<file path="src/rtl/dsp_mute_seq.sv">
// Pop-free enable/bypass sequencer: owns DSP core reset, bypass select and a linearly ramped gain.
// Optional RAMP_DN stall timeout enabled by defining DSP_SEQ_TIMEOUT_EN.
module dsp_mute_seq #(
  parameter logic [31:0] STEP           = 32'h0010_0000,
  parameter int unsigned WARM_SAMPLES   = 8,
  parameter int unsigned TIMEOUT_CYCLES = 4096
) (
  input  logic        clk,
  input  logic        rst_n,
  input  logic        dsp_en,
  input  logic        bypass_req,
  input  logic        sample_tick,
  input  logic [31:0] target_gain,
  output logic [31:0] gain_out,
  output logic        core_rst,
  output logic        bypass_sel,
  output logic        busy,
  output logic [1:0]  state
);

  typedef enum logic [1:0] {
    StOff    = 2'd0,
    StStart  = 2'd1,
    StRun    = 2'd2,
    StRampDn = 2'd3
  } state_e;

  state_e      state_q, state_d;
  logic [31:0] gain_q, gain_d;
  logic [31:0] warm_q, warm_d;
  logic        bypass_sel_q, bypass_sel_d;
  logic        busy_q, busy_d;
  logic        core_rst_q;
  logic        timeout_hit;

  if (TIMEOUT_CYCLES == 0) begin : g_bad_timeout
    $error("TIMEOUT_CYCLES must be nonzero");
  end

  // Up step in 33 bits so the sum can never wrap before the clamp.
  logic [32:0] up_sum;
  logic [31:0] up_gain, dn_gain, track_gain, mute_gain;
  logic        warm_done;

  always_comb begin
    up_sum  = {1'b0, gain_q} + {1'b0, STEP};
    up_gain = (up_sum >= {1'b0, target_gain}) ? target_gain : up_sum[31:0];
    dn_gain = ((gain_q - target_gain) <= STEP) ? target_gain : gain_q - STEP;
    if (gain_q < target_gain) begin
      track_gain = up_gain;
    end else if (gain_q > target_gain) begin
      track_gain = dn_gain;
    end else begin
      track_gain = gain_q;
    end
    mute_gain = (gain_q <= STEP) ? 32'd0 : gain_q - STEP;
    warm_done = (WARM_SAMPLES == 0) ||
                (sample_tick && ((warm_q + 32'd1) >= 32'(WARM_SAMPLES)));
  end

`ifdef DSP_SEQ_TIMEOUT_EN
  logic [31:0] to_cnt_q;

  always_ff @(posedge clk or negedge rst_n) begin
    if (!rst_n) begin
      to_cnt_q <= '0;
    end else if (state_q == StRampDn && !sample_tick) begin
      to_cnt_q <= to_cnt_q + 32'd1;
    end else begin
      to_cnt_q <= '0;
    end
  end

  assign timeout_hit = (state_q == StRampDn) && !sample_tick &&
                       (to_cnt_q == 32'(TIMEOUT_CYCLES - 1));
`else
  assign timeout_hit = 1'b0;
`endif

  always_comb begin
    state_d      = state_q;
    gain_d       = gain_q;
    warm_d       = warm_q;
    bypass_sel_d = bypass_sel_q;
    unique case (state_q)
      StOff: begin
        gain_d       = '0;
        warm_d       = '0;
        bypass_sel_d = bypass_req;
        if (dsp_en && !bypass_req) state_d = StStart;
      end
      StStart: begin
        gain_d = '0;
        if (!dsp_en || bypass_req) begin
          state_d = StOff;
        end else if (warm_done) begin
          state_d = StRun;
        end else if (sample_tick) begin
          warm_d = warm_q + 32'd1;
        end
      end
      StRun: begin
        // A tick coinciding with the exit condition is still a RUN step.
        if (sample_tick) gain_d = track_gain;
        if (!dsp_en || (bypass_req != bypass_sel_q)) state_d = StRampDn;
      end
      StRampDn: begin
        // Re-enable is ignored here: the mute always completes.
        if (timeout_hit) begin
          gain_d  = '0;
          state_d = StOff;
        end else begin
          if (sample_tick) gain_d = mute_gain;
          if (gain_q == '0) state_d = StOff;
        end
      end
      default: state_d = StOff;
    endcase
    busy_d = (state_d == StStart) || (state_d == StRampDn) ||
             ((state_d == StRun) && (gain_d != target_gain));
  end

  always_ff @(posedge clk or negedge rst_n) begin
    if (!rst_n) begin
      state_q      <= StOff;
      gain_q       <= '0;
      warm_q       <= '0;
      bypass_sel_q <= 1'b0;
      busy_q       <= 1'b0;
      core_rst_q   <= 1'b1;
    end else begin
      state_q      <= state_d;
      gain_q       <= gain_d;
      warm_q       <= warm_d;
      bypass_sel_q <= bypass_sel_d;
      busy_q       <= busy_d;
      // Lags the state by one clock so release/assert brackets START and OFF.
      core_rst_q   <= (state_q == StOff);
    end
  end

  assign gain_out   = gain_q;
  assign core_rst   = core_rst_q;
  assign bypass_sel = bypass_sel_q;
  assign busy       = busy_q;
  assign state      = state_q;

endmodule

</file>
<file path="config.mk">
export PLATFORM = asap7
export DESIGN_NAME = dsp_mute_seq
export DESIGN_NICKNAME = d
export VERILOG_FILES = /design/src/rtl/dsp_mute_seq.sv
export SDC_FILE = /design/constraint.sdc
export NUM_CORES = 1
export LEC_CHECK = 0
export BUFFER_PORTS_ARGS = -buffer_cell BUFx2_ASAP7_75t_R
export CAP_MARGIN = 20
export CORE_MARGIN = 0.75
export CORE_UTILIZATION = 55
export CORNER = TC
export DETAILED_ROUTE_END_ITERATION = 8
export GPL_TIMING_DRIVEN = 0
export PLACE_DENSITY = 0.79
export SLEW_MARGIN = 20
export SYNTH_ARGS = -nofsm -noshare
export SYNTH_HDL_FRONTEND = slang
export SYNTH_SLANG_ARGS = --single-unit
</file>
<file path="constraint.sdc">
# times in ps, capacitances in fF
create_clock -name clk -period 1670 [get_ports clk]
set_input_delay 334 -clock clk [delete_from_list [all_inputs] [get_ports clk]]
set_output_delay 334 -clock clk [all_outputs]
set_load 1 [all_outputs]
</file>
# After elaboration in Yosys (flattened, before gate mapping)
# Index checks and enable logic that the tools add are counted.
[word_totals]
wordCells = 59
output_inout_bits = 37
input_bits = 37
regBits = 69
[op_classes]
mux = 18
order_cmp = 6
n_addsub = 4
reduce_logical = 14
eq_ne = 11
[op_table]
columns = ["cell", "n"]
rows = [
  ["$mux 32", 10],
  ["$pmux 32 s3", 1],
  ["$le 32x21->1 const B", 2],
  ["$pmux 32 s2", 1],
  ["$add 32x21->33 const B", 1],
  ["$ge 33x32->1", 1],
  ["$add 32x1->32 const B", 1],
  ["$ge 32x4->1 const B", 1],
  ["$gt 32x32->1", 1],
  ["$logic_not 32->1", 1],
  ["$lt 32x32->1", 1],
  ["$ne 32x32->1", 1],
  ["$sub 32x21->32 const B", 1],
  ["$sub 32x32->32", 1],
  ["$mux 2", 5],
  ["$eq 2x2->1 const B", 4],
  ["$pmux 2 s4", 1],
  ["$ne 2x2->1 const B", 3],
  ["$eq 2x1->1 const B", 2],
  ["$logic_or 1x1->1", 4],
  ["$reduce_and 4->1", 1],
  ["$logic_and 1x1->1", 3],
  ["$logic_not 1->1", 2],
  ["$logic_not 2->1", 1],
  ["3 further kinds", 3],
]

# Depth between registers and ports, before layout
# Gate-level depths: netlist (run 1).
[logic_depth]
depth_word = 10
mapped_depth = 19
ltp_nobuf = 15

# Worst setup path after synthesis (run 1)
# OpenSTA, ideal clock, no wires.
[synth_path]
path_kind = "input-to-reg"
start = "input port target_gain[15]"
end = "register busy_q, in the netlist busy"
arrival_time_ps = 880.6
cell_stages = 17
path_buffers = 2
slack_ps = 780.8
setup_ps = 8.6
t_required_ps = 1661.4
path_cell_list = "BUFx2 > XNOR2x2 > OR4x1 > AO21x1 > OA211x2 > OA21x2 > XNOR2x2 > AND2x2 > AND4x1 > BUFx3 > AND4x1 > OR3x1 > AND5x1 > AND5x1 > AND5x1 > AND4x1 > AOI21x1"
[synth_between]
elab_chain_len = 10
word_cells_on_any_way = 14
cone_classes = "add/sub (1); order compare (4); eq/ne (1); mux (6); reduce/logical (2)"
[synth_rtl]
columns = ["item", "line_no", "rtl"]
rows = [
  ["start: declaration", "13", "input logic [31:0] target_gain,"],
  ["$sub 32x32->32", "48", "dn_gain = ((gain_q - target_gain) <= STEP) ? target_gain : gain_q - STEP;"],
  ["$le 32x21->1", "48", ""],
  ["$mux 32", "48", ""],
  ["$mux 32", "51", "end else if (gain_q > target_gain) begin"],
  ["$mux 32", "49", "if (gain_q < target_gain) begin"],
  ["$mux 32", "104", "if (sample_tick) gain_d = track_gain;"],
  ["$pmux 32 s3", "85", "unique case (state_q)"],
  ["$ne 32x32->1 *", "120", "((state_d == StRun) && (gain_d != target_gain));"],
  ["$logic_and 1x1->1 *", "120", ""],
  ["$logic_or 1x1->1 *", "119", "busy_d = (state_d == StStart) || (state_d == StRampDn) ||"],
  ["named net busy_d", "32", "logic busy_q, busy_d;"],
  ["end signal: assignment", "136", "busy_q <= busy_d;"],
  ["end: declaration", "32", ""],
]
# The timed path passes the listed nets; every way through them passes the cells marked *.
# A chain may end at the register's enable or synchronous reset.

# Worst setup path in the final report (run 1)
[layout_path]
start = "input port target_gain[4]"
end = "register busy_q, in the netlist busy"
# The elaborated chain is that of the path after synthesis.

==> impl_metrics.py, run 1 <==
metrics = {
    "floorplanning": {
        "rows": 58,
        "fp.dieArea_um2": 301,
        "die_x_um": 17.3,
        "io_pins": 74,
        "die_h_um": 17.3,
        "start_util_pct": 55.7,
        "design.core.area_um2": 248,
    },
    "global_route": {
        "gr-total-overflow": 0,
        "grt_usage_pct": 13.7,
        "grt_pass1_vias": 10100,
        "grt_first_pass_wirelength_um": 5270,
        "grt_max_degree": 70,
    },
    "setup_path": {
        "critPathSlowestCell": "AND4x1",
        "critPathMaxStageDelay_ps": 51,
        "crit_chain": "BUFx2, XNOR2x2, OR4x1, OAI22x1, AO221x1, BUFx2, AO32x1, OR4x1, AND5x1, AND4x1, BUFx3, AND4x1, OR3x1, AND5x1, AND5x1, AND5x1, AND4x1, AOI21x1",
        "rrSetupSlack_ps": 970,
        "crit_path_start_kind": "primary input",
        "arrival_ps": 967,
        "critical_path.max_fanout": 10,
        "path_class": "in -> reg",
        "cp_common_cell": "AND5x1",
        "worstPathRequired_ps": 1730,
        "r2r_end": "busy$_DFF_PN0_",
        "rr_worst_depth": 18,
        "end_kind": "flip-flop",
        "r2r_start": "gain_out[27]$_DFF_PN0_",
    },
    "power": {
        "switching_share_pct": 43.2,
        "p_switching_uw": 38.5,
        "p_int_uw": 50.5,
        "sequentialPowerShare_pct": 30.2,
        "powerDensity_nw_per_um2": 591,
        "cellLeakagePower_nw": 130,
        "peakVddDrop_mv": 0.333,
        "clkPwrFrac_pct": 39.4,
        "combPwrFrac_pct": 30.4,
    },
    "synth": {
        "synth_top_area_share_pct": 19.0,
        "synth_cell_types": 46,
        "synth-seq-area-share_pct": 19.0,
        "async_flop_share_pct": 100,
        "synth_commonest_cells": "95 x INVx1, 77 x BUFx2, 75 x AO21x1, 69 x DFFASRHQNx1, 65 x OR3x1",
        "synth.area.top_cells": "DFFASRHQNx1 19%, XNOR2x2 7.1%, XOR2x2 4.8%, AO21x1 4.8%, OR3x1 4.1%",
        "yosys_register_bits": 69,
        "netlist_area_um2": 138,
        "ys.warnings.count": 1,
        "synthCells": 1126,
        "synth-main-ff-cell": "DFFASRHQNx1",
        "yosysMostFrequentCell": "INVx1",
        "syn_avg_cell_area_um2": 0.123,
        "yosys.area.top_type": "DFFASRHQNx1",
    },
    "clock_network": {
        "cts_setup_buffers": 0,
        "clock_sinks": 69,
        "clk_pin_slew_worst_paths_ps": 25,
        "cts.path.max_buffers": 2,
        "clock_latency_ps": 67,
        "numCtsBuffers": 9,
        "cts_root_buf": "BUFx4",
        "htree_levels": 3,
        "cts_resized": 0,
        "ctsHoldBuffers": 0,
        "cts_tree": "built",
    },
    "sta": {
        "slew_violations": 0,
        "rsz0062_at_grt": "no",
        "fin_skew_ps": 5.68,
        "worst_slew_pin_slew_ps": 108,
        "hold_violations": 0,
        "setup_viol": 0,
        "fin_crit_ps": 908,
        "setup-tns-final_ps": 0,
        "clock.fmax_ghz": 1.10,
        "period_share_pct": 54.3,
        "relSlewSlack_pct": 66.3,
    },
    "placement": {
        "placed_area_um2": 148,
        "portBuffers": 51,
        "hpwlAfterDp_um": 2780,
        "gp_congestion": 0.647,
    },
    "hold_path": {
        "hold_path.startpoint": "warm_q[2]$_DFFE_PN0P_",
        "worstHoldEndpoint": "warm_q[2]$_DFFE_PN0P_",
        "hold_depth": 1,
        "holdCritPathClass": "reg -> reg",
    },
    "final_layout": {
        "syn_to_final_growth_pct": 9.46,
        "final_nets": 1295,
        "n_antenna_cell": 0,
        "design_area_um2": 151,
        "drive_above_1_share_pct": 38.7,
    },
    "job": {
        "maxCapViolations": 0,
    },
    "routing": {
        "via_per_inst": 8.34,
        "wl_m4_um": 482,
        "routed_wl_um": 3480,
        "drcViolationCount": 0,
        "ant_nets": 0,
        "wl_per_cell_um": 2.53,
        "drt_iter0_drc": 383,
        "first_pass_iters": 4,
        "wl_m2_um": 1210,
        "vias": 11500,
        "wl_m3_um": 1710,
    },
    "status": {
        "status": "completed",
    },
}
-- worst max-delay path, delay by kind of cell --
family / cells / cell delay (ps)
AND/OR/NAND/NOR: 10 / 378
buffers and inverters: 3 / 97
XOR/XNOR: 1 / 49
AO/OA/AOI/OAI: 4 / 98
-- per-layer routing --
layer  global-route usage (%)  vias up  part of all wire (%)
M3                       28.1      924                    49
M1                          -     4245                     -
M6                          0        0                     0
M5                       2.81        0                   2.4
M4                       3.14       90                    14
M7                          0        -                     0
M2                       32.7     6243                    35
-- power groups by stage --
| stage | registers [mW] | logic, mW | clock network (mW) |
|---|---|---|---|
| 3_5_place_dp | 0.0279 | 0.0263 | 0 |
| 6_report | 0.0270 | 0.0271 | 0.0351 |
| 3_3_place_gp | 0.0279 | 0.0262 | 0 |
| 5_1_grt | 0.0270 | 0.0282 | 0.0368 |
| 2_1_floorplan | 0.0279 | 0.0213 | 0 |
| 4_1_cts | 0.0270 | 0.0264 | 0.0352 |
-- how the worst max path moves through the flow --
stage	start	endpoint	slack (ps)	depth (start not counted)
6_report	target_gain[4]	busy$_DFF_PN0_	762	18
5_1_grt	target_gain[4]	busy$_DFF_PN0_	758	18
4_1_cts	target_gain[4]	busy$_DFF_PN0_	774	18
3_5_place_dp	target_gain[4]	busy$_DFF_PN0_	708	18
3_3_place_gp	target_gain[4]	busy$_DFF_PN0_	711	18
2_1_floorplan	target_gain[15]	busy$_DFF_PN0_	781	17
-- through the flow --
stage	instances	util [%]	setup slack (ps)	hold WS, ps	total power [mW]
final	1379	61.0	762	59.5	0.0892
after global placement	1361	59.8	711	59.9	0.0541
after detailed placement	1361	59.8	708	60.4	0.0542
after CTS	1377	60.7	774	59.8	0.0885
after global routing	1379	61.0	758	63.3	0.0920
after floorplan	1194	-	781	57.7	0.0492
-- cells by family (layout without fill, tap and decap cells) --
group	after synthesis	after routing	synth area share, %
buffers and inverters	192	261	8.48
adder cells (fa/ha/maj)	26	26	2.47
AO/OA/AOI/OAI	303	303	28.3
AND/OR/NAND/NOR	431	431	29.7
flip-flops	69	69	19.0
XOR/XNOR	104	104	12.1
other	1	69	0.0317
-- layout by cell type, fill, tap and decap left out, types with 41 or more instances in the layout --
| cell | instances |
|---|---|
| NOR2x1 | 59 |
| XNOR2x2 | 61 |
| BUFx2 | 127 |
| INVx1 | 95 |
| TIEHIx1 | 69 |
| DFFASRHQNx1 | 69 |
| AO21x1 | 75 |
| OA21x2 | 48 |
| NAND2x1 | 63 |
| XOR2x2 | 41 |
| AND2x2 | 46 |
| AND3x1 | 48 |
| OR3x1 | 65 |
-- area by class of cell --
cell class | count | area [µm²]
multi-input cells | 864 | 100
fillers | 1379 | 96.8
flip-flops and latches | 69 | 26.2
plain buffers | 96 | 7.48
repair buffers | 53 | 4.37
inverters | 96 | 4.21
well taps | 116 | 3.38
tie cells | 69 | 3.02
clock inverters | 7 | 1.40
clock buffers | 9 | 0.919
-- registers in the layout (all words and copies together), names as in the netlist --
register / flops
busy: 1
bypass_sel: 1
core_rst: 1
gain_out: 32
state: 2
warm_q: 32
No activity file was read; power rests on OpenSTA's default activity.
==> run 2, diff against run 1 <==
Settings changed: ABC_AREA set to 1, PLACE_DENSITY 0.79 to 0.78.
Clock period 1670 ps to 910 ps, I/O delays scaled along.
==> impl_metrics.py, run 2 <==
metrics = {
    "status": {
        "status": "completed",
    },
    "sta": {
        "hold_violations": 0,
        "relSlewSlack_pct": 55.8,
        "clock.fmax_ghz": 1.41,
        "layout_setup_ws_ps": 202,
        "slew_violations": 0,
        "fin_skew_ps": 5.76,
        "setup_viol": 0,
        "setup-tns-final_ps": 0,
        "period_share_pct": 77.8,
        "rsz0062_at_grt": "no",
        "worst_slew_pin_slew_ps": 142,
        "fin_crit_ps": 708,
    },
    "final_layout": {
        "final_nets": 1755,
        "drive_above_1_share_pct": 25.7,
        "syn_to_final_growth_pct": 7.00,
        "regArea_um2": 26.2,
        "layout.cells.non_filler": 1855,
        "layout_common_cells": "249 x INVx1, 200 x AOI21x1, 184 x NAND2x1",
        "n_antenna_cell": 0,
        "design_area_um2": 191,
        "final_common_cell": "INVx1",
        "fill_cells": 1720,
        "multiInputGateArea_um2": 132,
    },
    "setup_path": {
        "path_class": "in -> reg",
        "critPathMaxStageDelay_ps": 45,
        "critPathSlowestCell": "XNOR2x2",
        "arrival_ps": 757,
        "worstPathRequired_ps": 959,
        "r2r_start": "gain_out[29]$_DFF_PN0_",
        "critical_path.max_fanout": 10,
        "critPathLaunch": "target_gain[12]",
        "cp_common_cell": "AOI21x1",
        "end_kind": "flip-flop",
        "crit_path_start_kind": "primary input",
    },
    "clock_network": {
        "clk_pin_slew_worst_paths_ps": 27,
        "cts_setup_buffers": 0,
        "clock_sinks": 69,
        "cts_root_buf": "BUFx4",
        "htree_levels": 3,
        "cts_resized": 0,
        "ctsHoldBuffers": 0,
        "cts_tree": "built",
        "numCtsBuffers": 9,
        "clock_latency_ps": 69,
        "cts.path.max_buffers": 2,
    },
    "placement": {
        "hpwlAfterDp_um": 3410,
        "dp.cells": 1839,
        "post-place-ws_ps": 136,
        "gp_congestion": 0.607,
        "placed_area_um2": 189,
        "portBuffers": 46,
    },
    "power": {
        "p_int_uw": 457,
        "clkPwrFrac_pct": 6.0,
        "peakVddDrop_mv": 1.53,
        "switching_share_pct": 57.5,
        "cellLeakagePower_nw": 145,
        "sequentialPowerShare_pct": 9.4,
        "powerDensity_nw_per_um2": 5630,
        "p_switching_uw": 618,
        "combPwrFrac_pct": 84.6,
    },
    "floorplanning": {
        "die_h_um": 19.5,
        "design.core.area_um2": 320,
        "start_util_pct": 55.7,
        "fp.dieArea_um2": 381,
        "io_pins": 74,
        "rows": 66,
        "die_x_um": 19.5,
    },
    "global_route": {
        "grt_first_pass_wirelength_um": 6300,
        "gr-total-overflow": 0,
        "grt_usage_pct": 12.9,
        "grt_max_degree": 38,
        "grt_pass1_vias": 12400,
    },
    "synth": {
        "synth_commonest_cells": "249 x INVx1, 200 x AOI21x1, 184 x NAND2x1, 181 x NOR2x1, 156 x OAI21x1",
        "yosys_register_bits": 69,
        "synth_xor_area_share_pct": 10.7,
        "yosysMostFrequentCell": "INVx1",
        "synth_cell_types": 39,
        "synth_comb_area_leader": "simple AND/OR/NAND/NOR gates",
        "synth-main-ff-cell": "DFFASRHQNx1",
        "async_flop_share_pct": 100,
        "synthAdderAreaFrac_pct": 0.441,
        "synth_top_area_share_pct": 14.7,
        "synthSimpleGateAreaFrac_pct": 35.5,
        "synth-seq-area-share_pct": 14.7,
        "ys.warnings.count": 1,
        "synth_compound_area_share_pct": 27.3,
        "syn_avg_cell_area_um2": 0.112,
        "yosys.area.top_type": "DFFASRHQNx1",
        "synthCells": 1591,
        "netlist_area_um2": 178,
        "synth.area.top_cells": "DFFASRHQNx1 15%, AOI21x1 13%, OAI21x1 10%, NAND2x1 9.0%, NOR2x1 8.9%",
    },
    "routing": {
        "routed_wl_um": 4040,
        "drt_iter0_drc": 178,
        "drcViolationCount": 0,
        "first_pass_iters": 6,
        "ant_nets": 0,
        "via_per_inst": 7.23,
        "vias": 13400,
        "wl_per_cell_um": 2.18,
    },
    "job": {
        "maxCapViolations": 0,
    },
    "hold_path": {
        "holdCritPathClass": "reg -> reg",
        "hold_path.startpoint": "warm_q[23]$_DFFE_PN0P_",
    },
}
==> run 2: cell types whose count changed after synthesis, moves of 31 or more <==
cell / previous run / this run
OA21x2: 48 / 12
XOR2x2: 41 / 86
OR3x1: 65 / 13
NAND2x1: 63 / 184
AND3x1: 48 / 13
INVx1: 95 / 249
NOR2x1: 59 / 181
OAI21x1: 39 / 156
AOI21x1: 15 / 200
NAND3x1: 11 / 53
OR2x2: 31 / 0
BUFx2: 77 / 34
AND4x1: 40 / 7
NOR2x2: 0 / 46
==> run 2: routing by layer <==
| metal | wire length (µm) | GRT usage, % |
|---|---|---|
| M7 | 0 | 0 |
| M6 | 1 | 0 |
| M5 | 114 | 3.01 |
| M4 | 444 | 2.47 |
| M3 | 2100 | 28.1 |
| M2 | 1380 | 28.8 |
==> run 2: worst paths after layout <==
path                                          end  slack, ps  depth (start not counted)
min reg2reg                warm_q[23]$_DFFE_PN0P_         63                          1
max                                busy$_DFF_PN0_        202                         25
max reg2reg                        busy$_DFF_PN0_        253                         26
min in group asynchronous  gain_out[14]$_DFF_PN0_        110                          1
min                        warm_q[23]$_DFFE_PN0P_         63                          1
max in group asynchronous      core_rst$_DFF_PN1_        725                          2
==> run 2: logic make-up (layout without fill, tap and decap cells) <==
logic type | count (synthesis) | after routing
and+or+nand+nor | 607 | 607
AOI/OAI and AO/OA | 430 | 430
buffers and inverters | 359 | 423
xor gates and xnor gates | 119 | 119
DFF | 69 | 69
adders and majority gates | 6 | 6
other | 1 | 69
==> run 2: stage by stage <==
step                      power [mW]  util [%]  hold WS [ps]
after CTS                       1.07      59.6          62.8
final                           1.08      59.6          62.6
after floorplan                0.898         -          60.9
after detailed placement        1.01      59.1          63.4
after global routing            1.12      59.6          64.1
after global placement         0.997      58.9          62.9
==> run 2: layout make-up <==
type,instances,area share (%)
Tap cell,132,2.02
Timing Repair Buffer,48,2.10
Tie cell,69,1.58
Clock inverter,6,0.298
Clock buffer,10,0.573
Sequential cell,69,13.7
Buffer,93,4.37
Inverter,266,6.24
Multi-Input combinational cell,1162,69.1
==> run 2: worst max-delay path, delay by kind of cell <==
| family | cells | cell delay (ps) |
|---|---|---|
| simple gates | 11 | 223 |
| compound gates | 7 | 136 |
| buf+inv | 5 | 116 |
| xor+xnor | 2 | 83 |
==> run 2: power by group through the flow <==
stage	combinational [mW]	clock [mW]	sequential [mW]
after global placement	0.894	0	0.104
after global routing	0.947	0.0681	0.102
after floorplan	0.795	0	0.104
after detailed placement	0.904	0	0.104
after CTS	0.906	0.0651	0.102
final	0.909	0.0645	0.102
